This run uses the IHP SG13G2 PDK with a modified .lib file. The gates' delay, capacitance and power values were changed, so the results differ from those of the original IHP SG13G2. The other PDK files (.lef, .gds, wire RC) are unchanged.

### config.mk
export PLATFORM = ihp-sg13g2
export DESIGN_NAME = regfile_mp
export DESIGN_NICKNAME = d
export VERILOG_FILES = /design/src/rtl/regfile_pkg.sv /design/src/rtl/regfile_fwd_mux.sv /design/src/rtl/regfile_mp.sv
export SDC_FILE = /design/constraint.sdc
export NUM_CORES = 2
export LEC_CHECK = 0
export BUFFER_PORTS_ARGS = -buffer_cell sg13g2_buf_2
export CORE_MARGIN = 17
export CORE_UTILIZATION = 41
export DETAILED_ROUTE_END_ITERATION = 12
export GPL_TIMING_DRIVEN = 0
export LIB_FILES = /design/modified/sg13g2_stdcell_typ_1p20V_25C.lib
export SLEW_MARGIN = 0
export SYNTH_ARGS = -nofsm -noshare
export SYNTH_HDL_FRONTEND = slang
export SYNTH_SLANG_ARGS = --single-unit
### constraint.sdc
create_clock -name clk -period 5.4 [get_ports clk]
set_clock_uncertainty 0.15 [all_clocks]
set_input_delay 1.08 -clock clk [delete_from_list [all_inputs] [get_ports clk]]
set_output_delay 1.08 -clock clk [all_outputs]
set_load 0.05 [all_outputs]
### src/rtl/regfile_pkg.sv
// Shared defaults and packed-bus slicing helper for the multi-port register file.
package regfile_pkg;

  localparam int DATA_W_DEF = 32;
  localparam int ADDR_W_DEF = 5;

  // Low bit of element idx inside a packed bus of width-bit elements.
  function automatic int lsb(input int idx, input int width);
    return idx * width;
  endfunction

endpackage

### src/rtl/regfile_fwd_mux.sv
// One read port: zero-register override, write-port bypass (highest index wins), else storage.
// Purely combinational; also masks the busy flag when a same-cycle write-back hits.
module regfile_fwd_mux
  import regfile_pkg::*;
#(
  parameter int DATA_W   = DATA_W_DEF,
  parameter int ADDR_W   = ADDR_W_DEF,
  parameter int NUM_WR   = 2,
  parameter int ZERO_REG = 1
) (
  input  logic [ADDR_W-1:0]        i_rd_addr,
  input  logic [DATA_W-1:0]        i_store_data,
  input  logic                     i_store_busy,
  input  logic [NUM_WR-1:0]        i_wr_en,
  input  logic [NUM_WR*ADDR_W-1:0] i_wr_addr,
  input  logic [NUM_WR*DATA_W-1:0] i_wr_data,
  output logic [DATA_W-1:0]        o_rd_data,
  output logic                     o_rd_busy
);

  logic              w_hit;
  logic              w_zero;
  logic [DATA_W-1:0] w_fwd;

  always_comb begin
    w_hit = 1'b0;
    w_fwd = '0;
    // Ascending scan so the last (highest-index) matching port overrides.
    for (int j = 0; j < NUM_WR; j++) begin
      if (i_wr_en[j] && (i_wr_addr[lsb(j, ADDR_W) +: ADDR_W] == i_rd_addr)) begin
        w_hit = 1'b1;
        w_fwd = i_wr_data[lsb(j, DATA_W) +: DATA_W];
      end
    end
    w_zero    = (ZERO_REG != 0) && (i_rd_addr == '0);
    o_rd_data = w_zero ? '0 : (w_hit ? w_fwd : i_store_data);
    o_rd_busy = !w_zero && i_store_busy && !w_hit;
  end

endmodule

### src/rtl/regfile_mp.sv
// Multi-port register file: NUM_RD combinational reads with bypass, NUM_WR rising-edge writes,
// and a per-register pending-write scoreboard (reservation beats a same-cycle write-back).
module regfile_mp
  import regfile_pkg::*;
#(
  parameter int DATA_W   = DATA_W_DEF,
  parameter int ADDR_W   = ADDR_W_DEF,
  parameter int NUM_RD   = 2,
  parameter int NUM_WR   = 2,
  parameter int ZERO_REG = 1
) (
  input  logic                     clk,
  input  logic                     rst,
  input  logic [NUM_RD*ADDR_W-1:0] rd_addr,
  output logic [NUM_RD*DATA_W-1:0] rd_data,
  output logic [NUM_RD-1:0]        rd_busy,
  input  logic [NUM_WR-1:0]        wr_en,
  input  logic [NUM_WR*ADDR_W-1:0] wr_addr,
  input  logic [NUM_WR*DATA_W-1:0] wr_data,
  input  logic                     rsv_en,
  input  logic [ADDR_W-1:0]        rsv_addr
);

  localparam int DEPTH = 1 << ADDR_W;

  logic [DATA_W-1:0] r_regs [DEPTH];
  logic [DEPTH-1:0]  r_busy;

  logic [ADDR_W-1:0] w_wr_addr [NUM_WR];
  logic [DATA_W-1:0] w_wr_data [NUM_WR];

  for (genvar j = 0; j < NUM_WR; j++) begin : g_wr
    assign w_wr_addr[j] = wr_addr[lsb(j, ADDR_W) +: ADDR_W];
    assign w_wr_data[j] = wr_data[lsb(j, DATA_W) +: DATA_W];
  end

  // Later loop iterations override earlier ones, giving the highest write port priority.
  always_ff @(posedge clk) begin
    if (rst) begin
      for (int k = 0; k < DEPTH; k++) begin
        r_regs[k] <= '0;
      end
    end else begin
      for (int j = 0; j < NUM_WR; j++) begin
        if (wr_en[j] && !((ZERO_REG != 0) && (w_wr_addr[j] == '0))) begin
          r_regs[w_wr_addr[j]] <= w_wr_data[j];
        end
      end
    end
  end

  // Write-backs clear first, then the reservation sets: the newer producer stays outstanding.
  always_ff @(posedge clk) begin
    if (rst) begin
      r_busy <= '0;
    end else begin
      for (int j = 0; j < NUM_WR; j++) begin
        if (wr_en[j]) begin
          r_busy[w_wr_addr[j]] <= 1'b0;
        end
      end
      if (rsv_en) begin
        r_busy[rsv_addr] <= 1'b1;
      end
      if (ZERO_REG != 0) begin
        r_busy[0] <= 1'b0;
      end
    end
  end

  for (genvar i = 0; i < NUM_RD; i++) begin : g_rd
    logic [ADDR_W-1:0] w_addr;
    assign w_addr = rd_addr[lsb(i, ADDR_W) +: ADDR_W];

    regfile_fwd_mux #(
      .DATA_W  (DATA_W),
      .ADDR_W  (ADDR_W),
      .NUM_WR  (NUM_WR),
      .ZERO_REG(ZERO_REG)
    ) u_fwd_mux (
      .i_rd_addr   (w_addr),
      .i_store_data(r_regs[w_addr]),
      .i_store_busy(r_busy[w_addr]),
      .i_wr_en     (wr_en),
      .i_wr_addr   (wr_addr),
      .i_wr_data   (wr_data),
      .o_rd_data   (rd_data[lsb(i, DATA_W) +: DATA_W]),
      .o_rd_busy   (rd_busy[i])
    );
  end

endmodule

### ihp-sg13g2_excerpts/config.mk
# Excerpt of ihp-sg13g2/config.mk
# The design's config.mk overrides what is set with ?=.
export DONT_USE_CELLS += \
sg13g2_lgcp_1 \
sg13g2_sighold \
sg13g2_slgcp_1 \
sg13g2_dfrbp_2
export CORE_MARGIN ?= 17.5
export PLACE_DENSITY ?= 0.65
export MIN_ROUTING_LAYER    ?= Metal2
export MAX_ROUTING_LAYER    ?= Metal5
### ihp-sg13g2_excerpts/tech.lef
# Excerpt of ihp-sg13g2/lef/sg13g2_tech.lef
LAYER Metal2
  TYPE ROUTING ;
  DIRECTION VERTICAL ;
  PITCH 0.48 ;
  WIDTH 0.20 ;
END Metal2
LAYER Metal3
  TYPE ROUTING ;
  DIRECTION HORIZONTAL ;
  PITCH 0.42 ;
  WIDTH 0.20 ;
END Metal3
LAYER Metal4
  TYPE ROUTING ;
  DIRECTION VERTICAL ;
  PITCH 0.48 ;
  WIDTH 0.20 ;
END Metal4
LAYER Metal5
  TYPE ROUTING ;
  DIRECTION HORIZONTAL ;
  PITCH 0.42 ;
  WIDTH 0.20 ;
END Metal5
# Excerpt of ihp-sg13g2/lef/sg13g2_stdcell.lef
SITE CoreSite
  CLASS CORE ;
  SIZE 0.48 BY 3.78 ;
END CoreSite
### ihp-sg13g2_excerpts/setRC.tcl
# Excerpt of ihp-sg13g2/setRC.tcl
# Resistance in kohm and capacitance in pF, per um of wire. Final timing uses extracted values instead.
set_layer_rc -layer Metal2 -resistance 2.53519E-03 -capacitance 1.69121E-04
set_layer_rc -layer Metal3 -resistance 1.54329E-03 -capacitance 1.82832E-04
set_layer_rc -layer Metal4 -resistance 6.31424E-04 -capacitance 1.66454E-04
set_layer_rc -layer Metal5 -resistance 6.84051E-04 -capacitance 8.57431E-05
set_wire_rc -signal -resistance 2.07259E-03 -capacitance 1.73072E-04
set_wire_rc -clock -resistance 2.48603E-03 -capacitance 1.44812E-04
### ihp-sg13g2_excerpts/modified/cells.lib
/* modified .lib (not the original values) */
/* Excerpt of the modified library that the flow read. It holds, for a selection of cell families,
   the type with the most instances after synthesis. Some cells of the worst setup path after
   synthesis are included. Delay tables are given for some arcs of that path, cut to the rows and
   columns near its slews and loads. Of an arc's conditions, only those that set its delay on the
   path are kept. The other tables are samples, cut to their first index points. Everything else is
   left out. */
/* /design/modified/sg13g2_stdcell_typ_1p20V_25C.lib (modified) */
library (sg13g2_stdcell_typ_1p20V_25C) {
  delay_model : table_lookup;
  capacitive_load_unit (1,pf);
  leakage_power_unit : "1pW";
  time_unit : "1ns";
  voltage_unit : "1V";
  nom_voltage : 1.2;
  power_lut_template (POWER_7x7ds1) {
    variable_1 : input_transition_time;
    variable_2 : total_output_net_capacitance;
  }
  lu_table_template (TIMING_DELAY_7x7ds1) {
    variable_1 : input_net_transition;
    variable_2 : total_output_net_capacitance;
  }
  power_lut_template (passive_POWER_7x1ds1) {
    variable_1 : input_transition_time;
  }
  cell (sg13g2_a21oi_1) {
    area : 9.072;
    cell_leakage_power : 304.509;
    pin (Y) {
      direction : "output";
      function : "!((A1*A2)+B1)";
      max_capacitance : 0.3;
    }
    pin (A1) {
      direction : "input";
      capacitance : 0.0030742;
    }
    pin (A2) {
      direction : "input";
      capacitance : 0.00311048;
    }
    pin (B1) {
      direction : "input";
      capacitance : 0.00293586;
    }
  }
  cell (sg13g2_a221oi_1) {
    area : 14.5152;
    pin (Y) {
      direction : "output";
      function : "!((A1*A2)+(B1*B2)+C1)";
      max_capacitance : 0.3;
      timing () {
        related_pin : "B2";
        timing_sense : negative_unate;
        timing_type : combinational;
        when : "(A1 * !A2 * B1 * !C1)";
        cell_fall (TIMING_DELAY_7x7ds1) {
          index_1 ("0.0186, 0.0966");
          index_2 ("0.001, 0.0234, 0.039");
          values ( \
            "0.0878006, 0.25442, 0.367754", \
            "0.140812, 0.320531, 0.43475" \
          );
        }
      }
    }
    pin (A1) {
      direction : "input";
      capacitance : 0.00302588;
    }
    pin (A2) {
      direction : "input";
      capacitance : 0.00306252;
    }
    pin (B1) {
      direction : "input";
      capacitance : 0.00298302;
    }
    pin (B2) {
      direction : "input";
      capacitance : 0.003081;
    }
    pin (C1) {
      direction : "input";
      capacitance : 0.00291302;
    }
  }
  cell (sg13g2_and2_1) {
    area : 9.072;
    cell_leakage_power : 188.526;
    pin (X) {
      direction : "output";
      function : "(A*B)";
      max_capacitance : 0.3;
      timing () {
        related_pin : "A";
        timing_sense : positive_unate;
        timing_type : combinational;
        cell_rise (TIMING_DELAY_7x7ds1) {
          index_1 ("0.0186, 0.0966, 0.174");
          index_2 ("0.001, 0.0234");
          values ( \
            "0.0702754, 0.143187", \
            "0.104396, 0.17834", \
            "0.126788, 0.201607" \
          );
        }
      }
    }
    pin (A) {
      direction : "input";
      capacitance : 0.00205947;
    }
    pin (B) {
      direction : "input";
      capacitance : 0.00205426;
    }
  }
  cell (sg13g2_buf_1) {
    area : 7.2576;
    cell_leakage_power : 238.285;
    pin (X) {
      direction : "output";
      function : "A";
      max_capacitance : 0.3;
    }
    pin (A) {
      direction : "input";
      capacitance : 0.00226339;
    }
  }
  cell (sg13g2_buf_16) {
    area : 45.36;
    pin (X) {
      direction : "output";
      function : "A";
      max_capacitance : 4.8;
      timing () {
        related_pin : "A";
        timing_sense : positive_unate;
        timing_type : combinational;
        cell_rise (TIMING_DELAY_7x7ds1) {
          index_1 ("0.0186, 0.0966");
          index_2 ("0.001, 0.3744, 0.624");
          values ( \
            "0.0598875, 0.139038, 0.186183", \
            "0.100163, 0.18059, 0.227636" \
          );
        }
      }
    }
    pin (A) {
      direction : "input";
      capacitance : 0.0170499;
    }
  }
  cell (sg13g2_buf_4) {
    area : 14.5152;
    pin (X) {
      direction : "output";
      function : "A";
      max_capacitance : 1.2;
      timing () {
        related_pin : "A";
        timing_sense : positive_unate;
        timing_type : combinational;
        cell_rise (TIMING_DELAY_7x7ds1) {
          index_1 ("0.0186, 0.0966");
          index_2 ("0.001, 0.0936");
          values ( \
            "0.0758231, 0.156725", \
            "0.120441, 0.202609" \
          );
        }
      }
    }
    pin (A) {
      direction : "input";
      capacitance : 0.00370215;
    }
  }
  cell (sg13g2_dfrbpq_1) {
    area : 48.9888;
    cell_leakage_power : 1153.77;
    pin (Q) {
      direction : "output";
      function : "IQ";
      max_capacitance : 0.3;
      timing () {
        related_pin : "CLK";
        timing_sense : non_unate;
        timing_type : rising_edge;
        cell_rise (TIMING_DELAY_7x7ds1) {
          index_1 ("0.0186, 0.0966, 0.174");
          index_2 ("0.001, 0.0234");
          values ( \
            "0.196953, 0.279161", \
            "0.244293, 0.327225", \
            "0.276636, 0.359415" \
          );
        }
      }
    }
    pin (CLK) {
      direction : "input";
      capacitance : 0.00307434;
      internal_power () {
        rise_power (passive_POWER_7x1ds1) {
          index_1 ("0.0186, 0.0966, 0.174");
          values ( \
            "0.00961072, 0.00927463, 0.0092976" \
          );
        }
      }
    }
    pin (D) {
      direction : "input";
      capacitance : 0.00157578;
    }
    pin (RESET_B) {
      direction : "input";
      capacitance : 0.00564619;
    }
    ff (IQ,IQN) {
      clear : "RESET_B'";
      clocked_on : "CLK";
      next_state : "D";
    }
  }
  cell (sg13g2_inv_1) {
    area : 5.4432;
    cell_leakage_power : 94.5048;
    pin (Y) {
      direction : "output";
      function : "!(A)";
      max_capacitance : 0.3;
      timing () {
        related_pin : "A";
        timing_sense : negative_unate;
        timing_type : combinational;
        cell_rise (TIMING_DELAY_7x7ds1) {
          index_1 ("0.0186, 0.0966");
          index_2 ("0.001, 0.0234");
          values ( \
            "0.0417463, 0.172341", \
            "0.0808618, 0.258579" \
          );
        }
      }
    }
    pin (A) {
      direction : "input";
      capacitance : 0.00240866;
    }
  }
  cell (sg13g2_mux4_1) {
    area : 38.1024;
    cell_leakage_power : 827.656;
    pin (X) {
      direction : "output";
      function : "(A0*(!S0*!S1))+(A1*(S0*!S1))+(A2*(!S0*S1))+(A3*(S0*S1))";
      max_capacitance : 0.3;
      timing () {
        related_pin : "A0";
        timing_sense : positive_unate;
        timing_type : combinational;
        cell_rise (TIMING_DELAY_7x7ds1) {
          index_1 ("0.0186, 0.0966");
          index_2 ("0.001, 0.0234, 0.039");
          values ( \
            "0.177366, 0.280156, 0.338163", \
            "0.219875, 0.322839, 0.380869" \
          );
        }
      }
      internal_power () {
        related_pin : "S1";
        rise_power (POWER_7x7ds1) {
          index_1 ("0.0186, 0.0966");
          index_2 ("0.001, 0.0234, 0.039");
          values ( \
            "0.00609791, 0.00634325, 0.00638072", \
            "0.00633849, 0.00663566, 0.00665518" \
          );
        }
      }
    }
    pin (A0) {
      direction : "input";
      capacitance : 0.00281022;
    }
    pin (A1) {
      direction : "input";
      capacitance : 0.00278734;
    }
    pin (A2) {
      direction : "input";
      capacitance : 0.00280886;
    }
    pin (A3) {
      direction : "input";
      capacitance : 0.00287124;
    }
    pin (S0) {
      direction : "input";
      capacitance : 0.00833127;
    }
    pin (S1) {
      direction : "input";
      capacitance : 0.00506823;
    }
  }
  cell (sg13g2_nand2_1) {
    area : 7.2576;
    cell_leakage_power : 169.803;
    pin (Y) {
      direction : "output";
      function : "!(A*B)";
      max_capacitance : 0.3;
      timing () {
        related_pin : "A";
        timing_sense : negative_unate;
        timing_type : combinational;
        cell_rise (TIMING_DELAY_7x7ds1) {
          index_1 ("0.0186, 0.0966");
          index_2 ("0.001, 0.0234");
          values ( \
            "0.0238539, 0.0912033", \
            "0.0458909, 0.135989" \
          );
        }
      }
      internal_power () {
        related_pin : "B";
        rise_power (POWER_7x7ds1) {
          index_1 ("0.0186, 0.0966");
          index_2 ("0.001, 0.0234, 0.039");
          values ( \
            "0.00141943, 0.00152679, 0.00150883", \
            "0.00130842, 0.00142773, 0.00143152" \
          );
        }
      }
    }
    pin (A) {
      direction : "input";
      capacitance : 0.00242418;
    }
    pin (B) {
      direction : "input";
      capacitance : 0.00250162;
    }
  }
  cell (sg13g2_nor3_1) {
    area : 9.072;
    cell_leakage_power : 152.135;
    pin (Y) {
      direction : "output";
      function : "!(A+B+C)";
      max_capacitance : 0.3;
      timing () {
        related_pin : "B";
        timing_sense : negative_unate;
        timing_type : combinational;
        cell_fall (TIMING_DELAY_7x7ds1) {
          index_1 ("0.174, 0.3294");
          index_2 ("0.001, 0.0234");
          values ( \
            "0.132064, 0.293604", \
            "0.171079, 0.391939" \
          );
        }
      }
      timing () {
        related_pin : "C";
        timing_sense : negative_unate;
        timing_type : combinational;
        cell_rise (TIMING_DELAY_7x7ds1) {
          index_1 ("0.0966, 0.174");
          index_2 ("0.039, 0.0648, 0.108");
          values ( \
            "0.78157, 1.2, 1.90073", \
            "0.837095, 1.25594, 1.95508" \
          );
        }
      }
    }
    pin (A) {
      direction : "input";
      capacitance : 0.00349274;
    }
    pin (B) {
      direction : "input";
      capacitance : 0.00350582;
    }
    pin (C) {
      direction : "input";
      capacitance : 0.00336256;
    }
  }
  cell (sg13g2_nor4_2) {
    area : 21.7728;
    pin (Y) {
      direction : "output";
      function : "!(A+B+C+D)";
      max_capacitance : 0.6;
      timing () {
        related_pin : "B";
        timing_sense : negative_unate;
        timing_type : combinational;
        cell_rise (TIMING_DELAY_7x7ds1) {
          index_1 ("0.0966, 0.174");
          index_2 ("0.001, 0.0468");
          values ( \
            "0.243778, 0.75463", \
            "0.274325, 0.793913" \
          );
        }
      }
    }
    pin (A) {
      direction : "input";
      capacitance : 0.0066803;
    }
    pin (B) {
      direction : "input";
      capacitance : 0.00663191;
    }
    pin (C) {
      direction : "input";
      capacitance : 0.00657959;
    }
    pin (D) {
      direction : "input";
      capacitance : 0.00641941;
    }
  }
  cell (sg13g2_o21ai_1) {
    area : 9.072;
    cell_leakage_power : 176.03;
    pin (Y) {
      direction : "output";
      function : "!((A1+A2)*B1)";
      max_capacitance : 0.3;
      timing () {
        related_pin : "A1";
        timing_sense : negative_unate;
        timing_type : combinational;
        cell_rise (TIMING_DELAY_7x7ds1) {
          index_1 ("0.0186, 0.0966");
          index_2 ("0.001, 0.0234, 0.039");
          values ( \
            "0.0748625, 0.250462, 0.370702", \
            "0.10679, 0.286756, 0.407313" \
          );
        }
      }
    }
    pin (A1) {
      direction : "input";
      capacitance : 0.00289953;
    }
    pin (A2) {
      direction : "input";
      capacitance : 0.00287292;
    }
    pin (B1) {
      direction : "input";
      capacitance : 0.00276028;
    }
  }
  cell (sg13g2_or2_1) {
    area : 9.072;
    cell_leakage_power : 178.087;
    pin (X) {
      direction : "output";
      function : "(A+B)";
      max_capacitance : 0.3;
      timing () {
        related_pin : "A";
        timing_sense : positive_unate;
        timing_type : combinational;
        cell_rise (TIMING_DELAY_7x7ds1) {
          index_1 ("0.0186, 0.0966, 0.174");
          index_2 ("0.001, 0.0234");
          values ( \
            "0.0789134, 0.171277", \
            "0.130943, 0.224039", \
            "0.164496, 0.25881" \
          );
        }
      }
    }
    pin (A) {
      direction : "input";
      capacitance : 0.00283906;
    }
    pin (B) {
      direction : "input";
      capacitance : 0.00264169;
    }
  }
  cell (sg13g2_tiehi) {
    area : 7.2576;
    cell_leakage_power : 117.874;
    pin (L_HI) {
      direction : "output";
      function : "1";
    }
  }
  cell (sg13g2_xnor2_1) {
    area : 14.5152;
    cell_leakage_power : 381.743;
    pin (Y) {
      direction : "output";
      function : "!(A^B)";
      max_capacitance : 0.3;
      timing () {
        related_pin : "A";
        timing_sense : non_unate;
        timing_type : combinational;
        cell_rise (TIMING_DELAY_7x7ds1) {
          index_1 ("0.0186, 0.0966, 0.174");
          index_2 ("0.001, 0.0234, 0.039");
          values ( \
            "0.069627, 0.238611, 0.353724", \
            "0.10488, 0.279786, 0.395365", \
            "0.12678, 0.31535, 0.431927" \
          );
        }
      }
    }
    pin (A) {
      direction : "input";
      capacitance : 0.00697102;
    }
    pin (B) {
      direction : "input";
      capacitance : 0.0063095;
    }
  }
}
Results with the modified .lib:
# After elaboration in Yosys (flattened, before gate mapping)
# Memory sizes are Yosys's and may differ from the RTL's.
# Index checks and enable logic that the tools add are counted.
# word_totals
ram_bits	1024
out_inout_bits	66
n_memories	1
elab_cells	86
inputBits	94
register_bits	32
# memory_table
name	depth	width	read_ports	rd_clocked_by_memory_dff	wr	line	text
r_regs	32	32	2	0	32	regfile_mp.sv:26	logic [DATA_W-1:0] r_regs [DEPTH];
# op_classes
eq_ne	4
n_mux	41
n_reduce_logical	25
n_bitwise	5
n_lt_le_gt_ge	8
# op_table
operator	count
32-bit 2-to-1 mux	15
32-bit AND	2
32-bit inverter	2
32-bit OR reduction	2
32-bit OR	1
5-bit by 6-bit less-than comparator with 1-bit output (second input constant)	5
5-bit equality test	4
5-bit logical NOT	4
1-bit 2-to-1 mux	19
1-bit demux with 5-bit select	3
5-bit by 1-bit >= comparator with 1-bit output (second input constant)	3
1-bit logical AND	13
1-bit binary-select mux with 5-bit select	2
5-bit 2-to-1 mux	2
1-bit logical NOT	6

# Logic depth before layout (Yosys ltp)
# logic_depth
ltp_word	13
depth_mapped	13
depth_no_buf	6

# Hierarchy
# From an unflattened synthesis, not the netlist that was laid out.
# unflattened
hier_cells	8828
area_unflattened_um2	136514.7
# modules_own_cells
module	instances	seq_area_each_um2	area_each_um2	cells_each
regfile_mp	1	50115.5	132177.0	8404
regfile_fwd_mux	2	0.0	2168.8	212

# Worst setup path before layout
# No wires, ideal clock.
# synth_path
kind	in2out
startpoint	input port rd_addr[0]
endpoint	output port rd_data[17]
stages	9
arrival_time_ns	3.117
path_slack_ns	1.053
n_path_buf	5
cell_sequence	buf_16 buf_16 buf_16 buf_16 buf_4 a221oi_1 nor4_2 nor3_1 nor3_1
# synth_via
elab_chain_cells	6
# synth_rtl
item	line	text
from (decl)	regfile_mp.sv:14	input logic [NUM_RD*ADDR_W-1:0] rd_addr,
branches (longest 5 deep; another with memory read 32 x 32 bit)	n/a	
32-bit 2-to-1 mux (*)	regfile_fwd_mux.sv:36	o_rd_data = w_zero ? '0 : (w_hit ? w_fwd : i_store_data);
to (decl)	regfile_mp.sv:15	output logic [NUM_RD*DATA_W-1:0] rd_data,
# Every way passes the cells marked *.

# Worst setup path in the final report
# layout_path
startpoint	input port rd_addr[8]
endpoint	output port rd_data[55]
# The elaborated chain is that of the path after synthesis.

# Cells and area after synthesis, for the excerpt's cell types
# synth_cell_usage
lib_cell	count	total_area_um2
nand2_1	1373	9964.7
dfrbpq_1	1023	50115.5
a21oi_1	849	7702.1
o21ai_1	770	6985.4
inv_1	720	3919.1
nor3_1	708	6423.0
buf_1	362	2627.3
mux4_1	350	13335.8
buf_4	175	2540.2
a221oi_1	117	1698.3
and2_1	39	353.8
buf_16	21	952.6
or2_1	13	117.9
xnor2_1	12	174.2
nor4_2	9	196.0
tiehi	1	7.3
types not in the excerpt (27)	1978	25387.8
total	8520	132500.9

# Cell delays on the worst setup path before layout
# No wires, ideal clock.
# synth_launch
kind	in2out
port_arrival_ns	1.0800
# synth_arcs
lib_cell	pins	edge_in_out	input_slew_ns	fanout	load_cap_pF	arc_delay_ns	t_out_ns
buf_16	A->X	rise->rise	0.0000	6	0.0427	0.0591	1.1391
buf_16	A->X	rise->rise	0.0254	10	0.0784	0.0798	1.2189
buf_16	A->X	rise->rise	0.0359	10	0.0891	0.0876	1.3065
buf_16	A->X	rise->rise	0.0391	10	0.0774	0.0867	1.3932
buf_4	A->X	rise->rise	0.0362	10	0.0585	0.1364	1.5296
a221oi_1	B2->Y	rise->fall	0.0793	1	0.0066	0.1736	1.7032
nor4_2	B->Y	fall->rise	0.1593	1	0.0035	0.2968	2.0000
nor3_1	B->Y	rise->fall	0.1865	1	0.0033	0.1521	2.1520
nor3_1	C->Y	fall->rise	0.1034	1	0.0500	0.9648	3.1168
# synth_capture
arrival_time_ns	3.1168
required_ns	4.1700
path_slack_ns	1.0532

Results with the modified .lib:
==> metrics.md <==
| Metric | Value |
|---|---|
| Status | finished with violations |
| Failing checks | design-rule violations, max-fanout violations, negative setup slack |
| Row count | 149 |
| CP Buf/Inv Count | 8 |
| Delay-heaviest family, CP | buffers and inverters |
| Starting Density | 0.414 |
| Synthesized flop and latch total | 1,023 |
| Final setup viols | 54 |
| Simple-gate area share of the yosys netlist | 0.172 |
| Vias in the first global route | 78,600 |
| Worst path depth | 12 |
| Crit path max fanout | 8 |
| Synth top area share | 0.378 |
| Global-route wire length before repair | 993,000 um |
| Chip width | 603 um |
| Synthesis Warnings | 1 |
| Number of max-cap violations | 0 |
| Layout area overhead | 19.8% |
| Crit path cell chain | buf_8 > buf_4 > inv_1 > buf_8 > buf_2 > buf_2 > buf_2 > a21oi_1 > a22oi_1 > a221oi_1 > a21o_1 > buf_2 |
| Worst hold stages | 2 |
| Post-synth top cells | nand2_1, dfrbpq_1, a21oi_1, o21ai_1, inv_1 |
| Setup TNS | -6.67 ns |
| Vias | 94,500 |
| Hold Crit Class | flip-flop to flip-flop |
| Average routed wire per standard cell | 75.7 um |
| Vert. Die Dim | 603 um |
| Max Freq | 0.175 GHz |
| Critical Path RT | 4.17 ns |
| Fill count | 18,400 |
| Mean post-synth cell area | 15.6 um^2 |
| Layout net count | 10,800 |
| CP dominant cell by count | buf_2 |
| Slowest CP cell | a221oi_1 |
| Initial drt markers | 19,500 |
| Arr. time, crit path | 4.49 ns |
| Static leakage | 22.6 uW |
| Maximum buffer depth of the clock tree | 4 |
| CTS tree | done |
| Seq/Total Area, Yosys | 0.378 |
| Max IR drop VDD | 10.8 mV |
| Worst Setup SP | rd_addr[8] |
| Tap cells | 0 |
| Cells on worst reg2reg path | 4 |
| Vias per cell | 8.81 |
| Largest net degree at the start of global routing | 17 |
| Post-Route Utilization | 0.496 |
| Post-Route WL | 811,000 um |
| Clock slew at reported path FFs | 0.03 ns |
| Min Tclk post-route | 5.72 ns |
| Top-count cell post-synth | nand2_1 |
| Initial antenna violation count | 14 |
| Compound-gate portion of the synthesized area | 0.174 |
| Total gr overflow | 0 |
| GPL Wtd Cong | 0.779 |
| Start of the worst register-to-register path | r_regs[26][11] |
| Mapped Cells | 8,520 |
| Hpwl dp | 666,000 um |
| Fin. Hold Viols | 0 |
| Post-synth top area cell | dfrbpq_1 |
| Number of top-level pins | 160 |
| Routed Antenna Nets | 0 |
| Number of H-tree levels | 5 |
| Ys flop type | dfrbpq_1 |
| Max-fanout violation count | 4 |
| Synth top area cells | dfrbpq_1, mux4_1, nand2_1 |
| Setup crit end kind | output pin |
| Fin worst setup slack | -0.325 ns |
| Largest family of logic cells by synthesized area | compound AO/OA/AOI/OAI gates |
| Worst skew pair latency | 0.48 ns |
| Synth Cell Area | 133,000 um^2 |
| Placed insts | 10,500 |
| Synth unique cells | 43 |
| CP peak stage delay | 0.54 ns |
| Router iterations before antenna repair | 13 |
| Overall routing resource usage | 0.276 |
| Multiplexer share of the synthesized area | 0.127 |
| XOR/XNOR Fraction of Synth Area | 0.00219 |
| CTS root buffer | buf_16 |
| Port bufs | 69 |
| Worst slew pin tran | 1.15 ns |
| Multi-input logic area | 63,300 um^2 |
| Die ar. | 363,000 um^2 |
| Fin. max-slew vios | 0 |
| Slew HR | 0.540 |
| Hold_buf cts | 0 |
| Crit path kind | input port to output pin |
| Core area | 320,000 um^2 |
| PwrDens | 119 nW/um^2 |
| Drt drc | 4 |
| Tcrit/Tclk final | 1.06 |
| Worst hold path startpoint | r_regs[1][16] |
| Share of cells above drive strength 1 | 0.135 |
| Clock sink count | 1,023 |
| Cts bufs inserted | 177 |
| Storage cell area | 50,100 um^2 |
| Final Non-Filler Cells | 10,700 |
| Startpoint Class | input port |
[cells in the final DEF (no fill, tap or decap), drive strengths merged, types with 12 or more instances in the layout]
| cell type | count |
|---|---|
| antennanp | 19 |
| nor3 | 722 |
| a21oi | 901 |
| nor2b | 46 |
| inv | 726 |
| and3 | 15 |
| nor4 | 38 |
| a221oi | 117 |
| a21o | 26 |
| mux2 | 196 |
| tiehi | 1023 |
| nand2b | 60 |
| a22oi | 510 |
| nand4 | 47 |
| buf | 2270 |
| nand3 | 26 |
| o21ai | 770 |
| and2 | 39 |
| or2 | 13 |
| xnor2 | 12 |
| nor2 | 362 |
| nand2 | 1379 |
| dfrbpq | 1023 |
| mux4 | 350 |
[where the power goes]
part	switching (uW)	internal, uW
clock network	2830	4160
logic	2000	780
registers	80.9	9050
[timing repair]
action / in CTS / in global routing
gates cloned: 0 / 0
hold endpoints to repair: 0 / 0
gates resized for setup: 554 / 61
pin swaps: 66 / 32
endpoints found under the setup margin: 66 / 35
setup buffers: 20 / 4
[cell type report]
type,count,share of cell area
Inverter,726,0.0251
Sequential cell,1023,0.316
Tie cell,1023,0.0468
Timing Repair Buffer,985,0.0625
Clock buffer,178,0.0507
Buffer,1107,0.0999
Multi-Input combinational cell,5662,0.399
Antenna cell,19,0.000651
[through the flow]
stage / hold WS [ns] / setup WS [ns] / power [uW] / cell area, um^2
after floorplan: 0.272 / 1.05 / 10400 / 140000
after global routing: 0.364 / -0.00175 / 18900 / 159000
after CTS: 0.320 / 0.00550 / 18400 / 158000
after detailed placement: 0.309 / -4.47 / 11600 / 147000
after global placement: 0.297 / -0.203 / 11400 / 141000
final: 0.331 / -0.325 / 18900 / 159000
[worst reg2reg max path, stage by stage (launching register included)]
cell and delay (ns):
dfrbpq_1 0.30, inv_1 0.18, nor3_1 0.54, a21oi_1 0.22, o21ai_1 0.15
[metal layers]
metal / wire length, um / GRT usage / vias up
Metal1: - / - / 34100
Metal2: 229000 / 0.464 / 41700
Metal3: 286000 / 0.387 / 13400
Metal4: 204000 / 0.190 / 5273
Metal5: 92200 / 0.0782 / -
[sequential cells by signal, summed over array words and instances, names as in the netlist]
signal	flops
r_busy	31
r_regs	992
[final timing paths]
kind	end	slack [ns]
setup / recovery	rd_data[55]	-0.32
hold / removal	r_regs[1][16]	0.33
setup reg to reg	r_regs[26][11]	3.68
hold reg to reg	r_regs[1][16]	0.33
[logic make-up after synthesis]
family,count (synthesis)
and+or+nand+nor,2772
xor gates and xnor gates,20
AOI/OAI and AO/OA,2324
muxes,546
buffers and inverters,1834
DFF,1023
other,1
(Power assumes the default switching activity.)
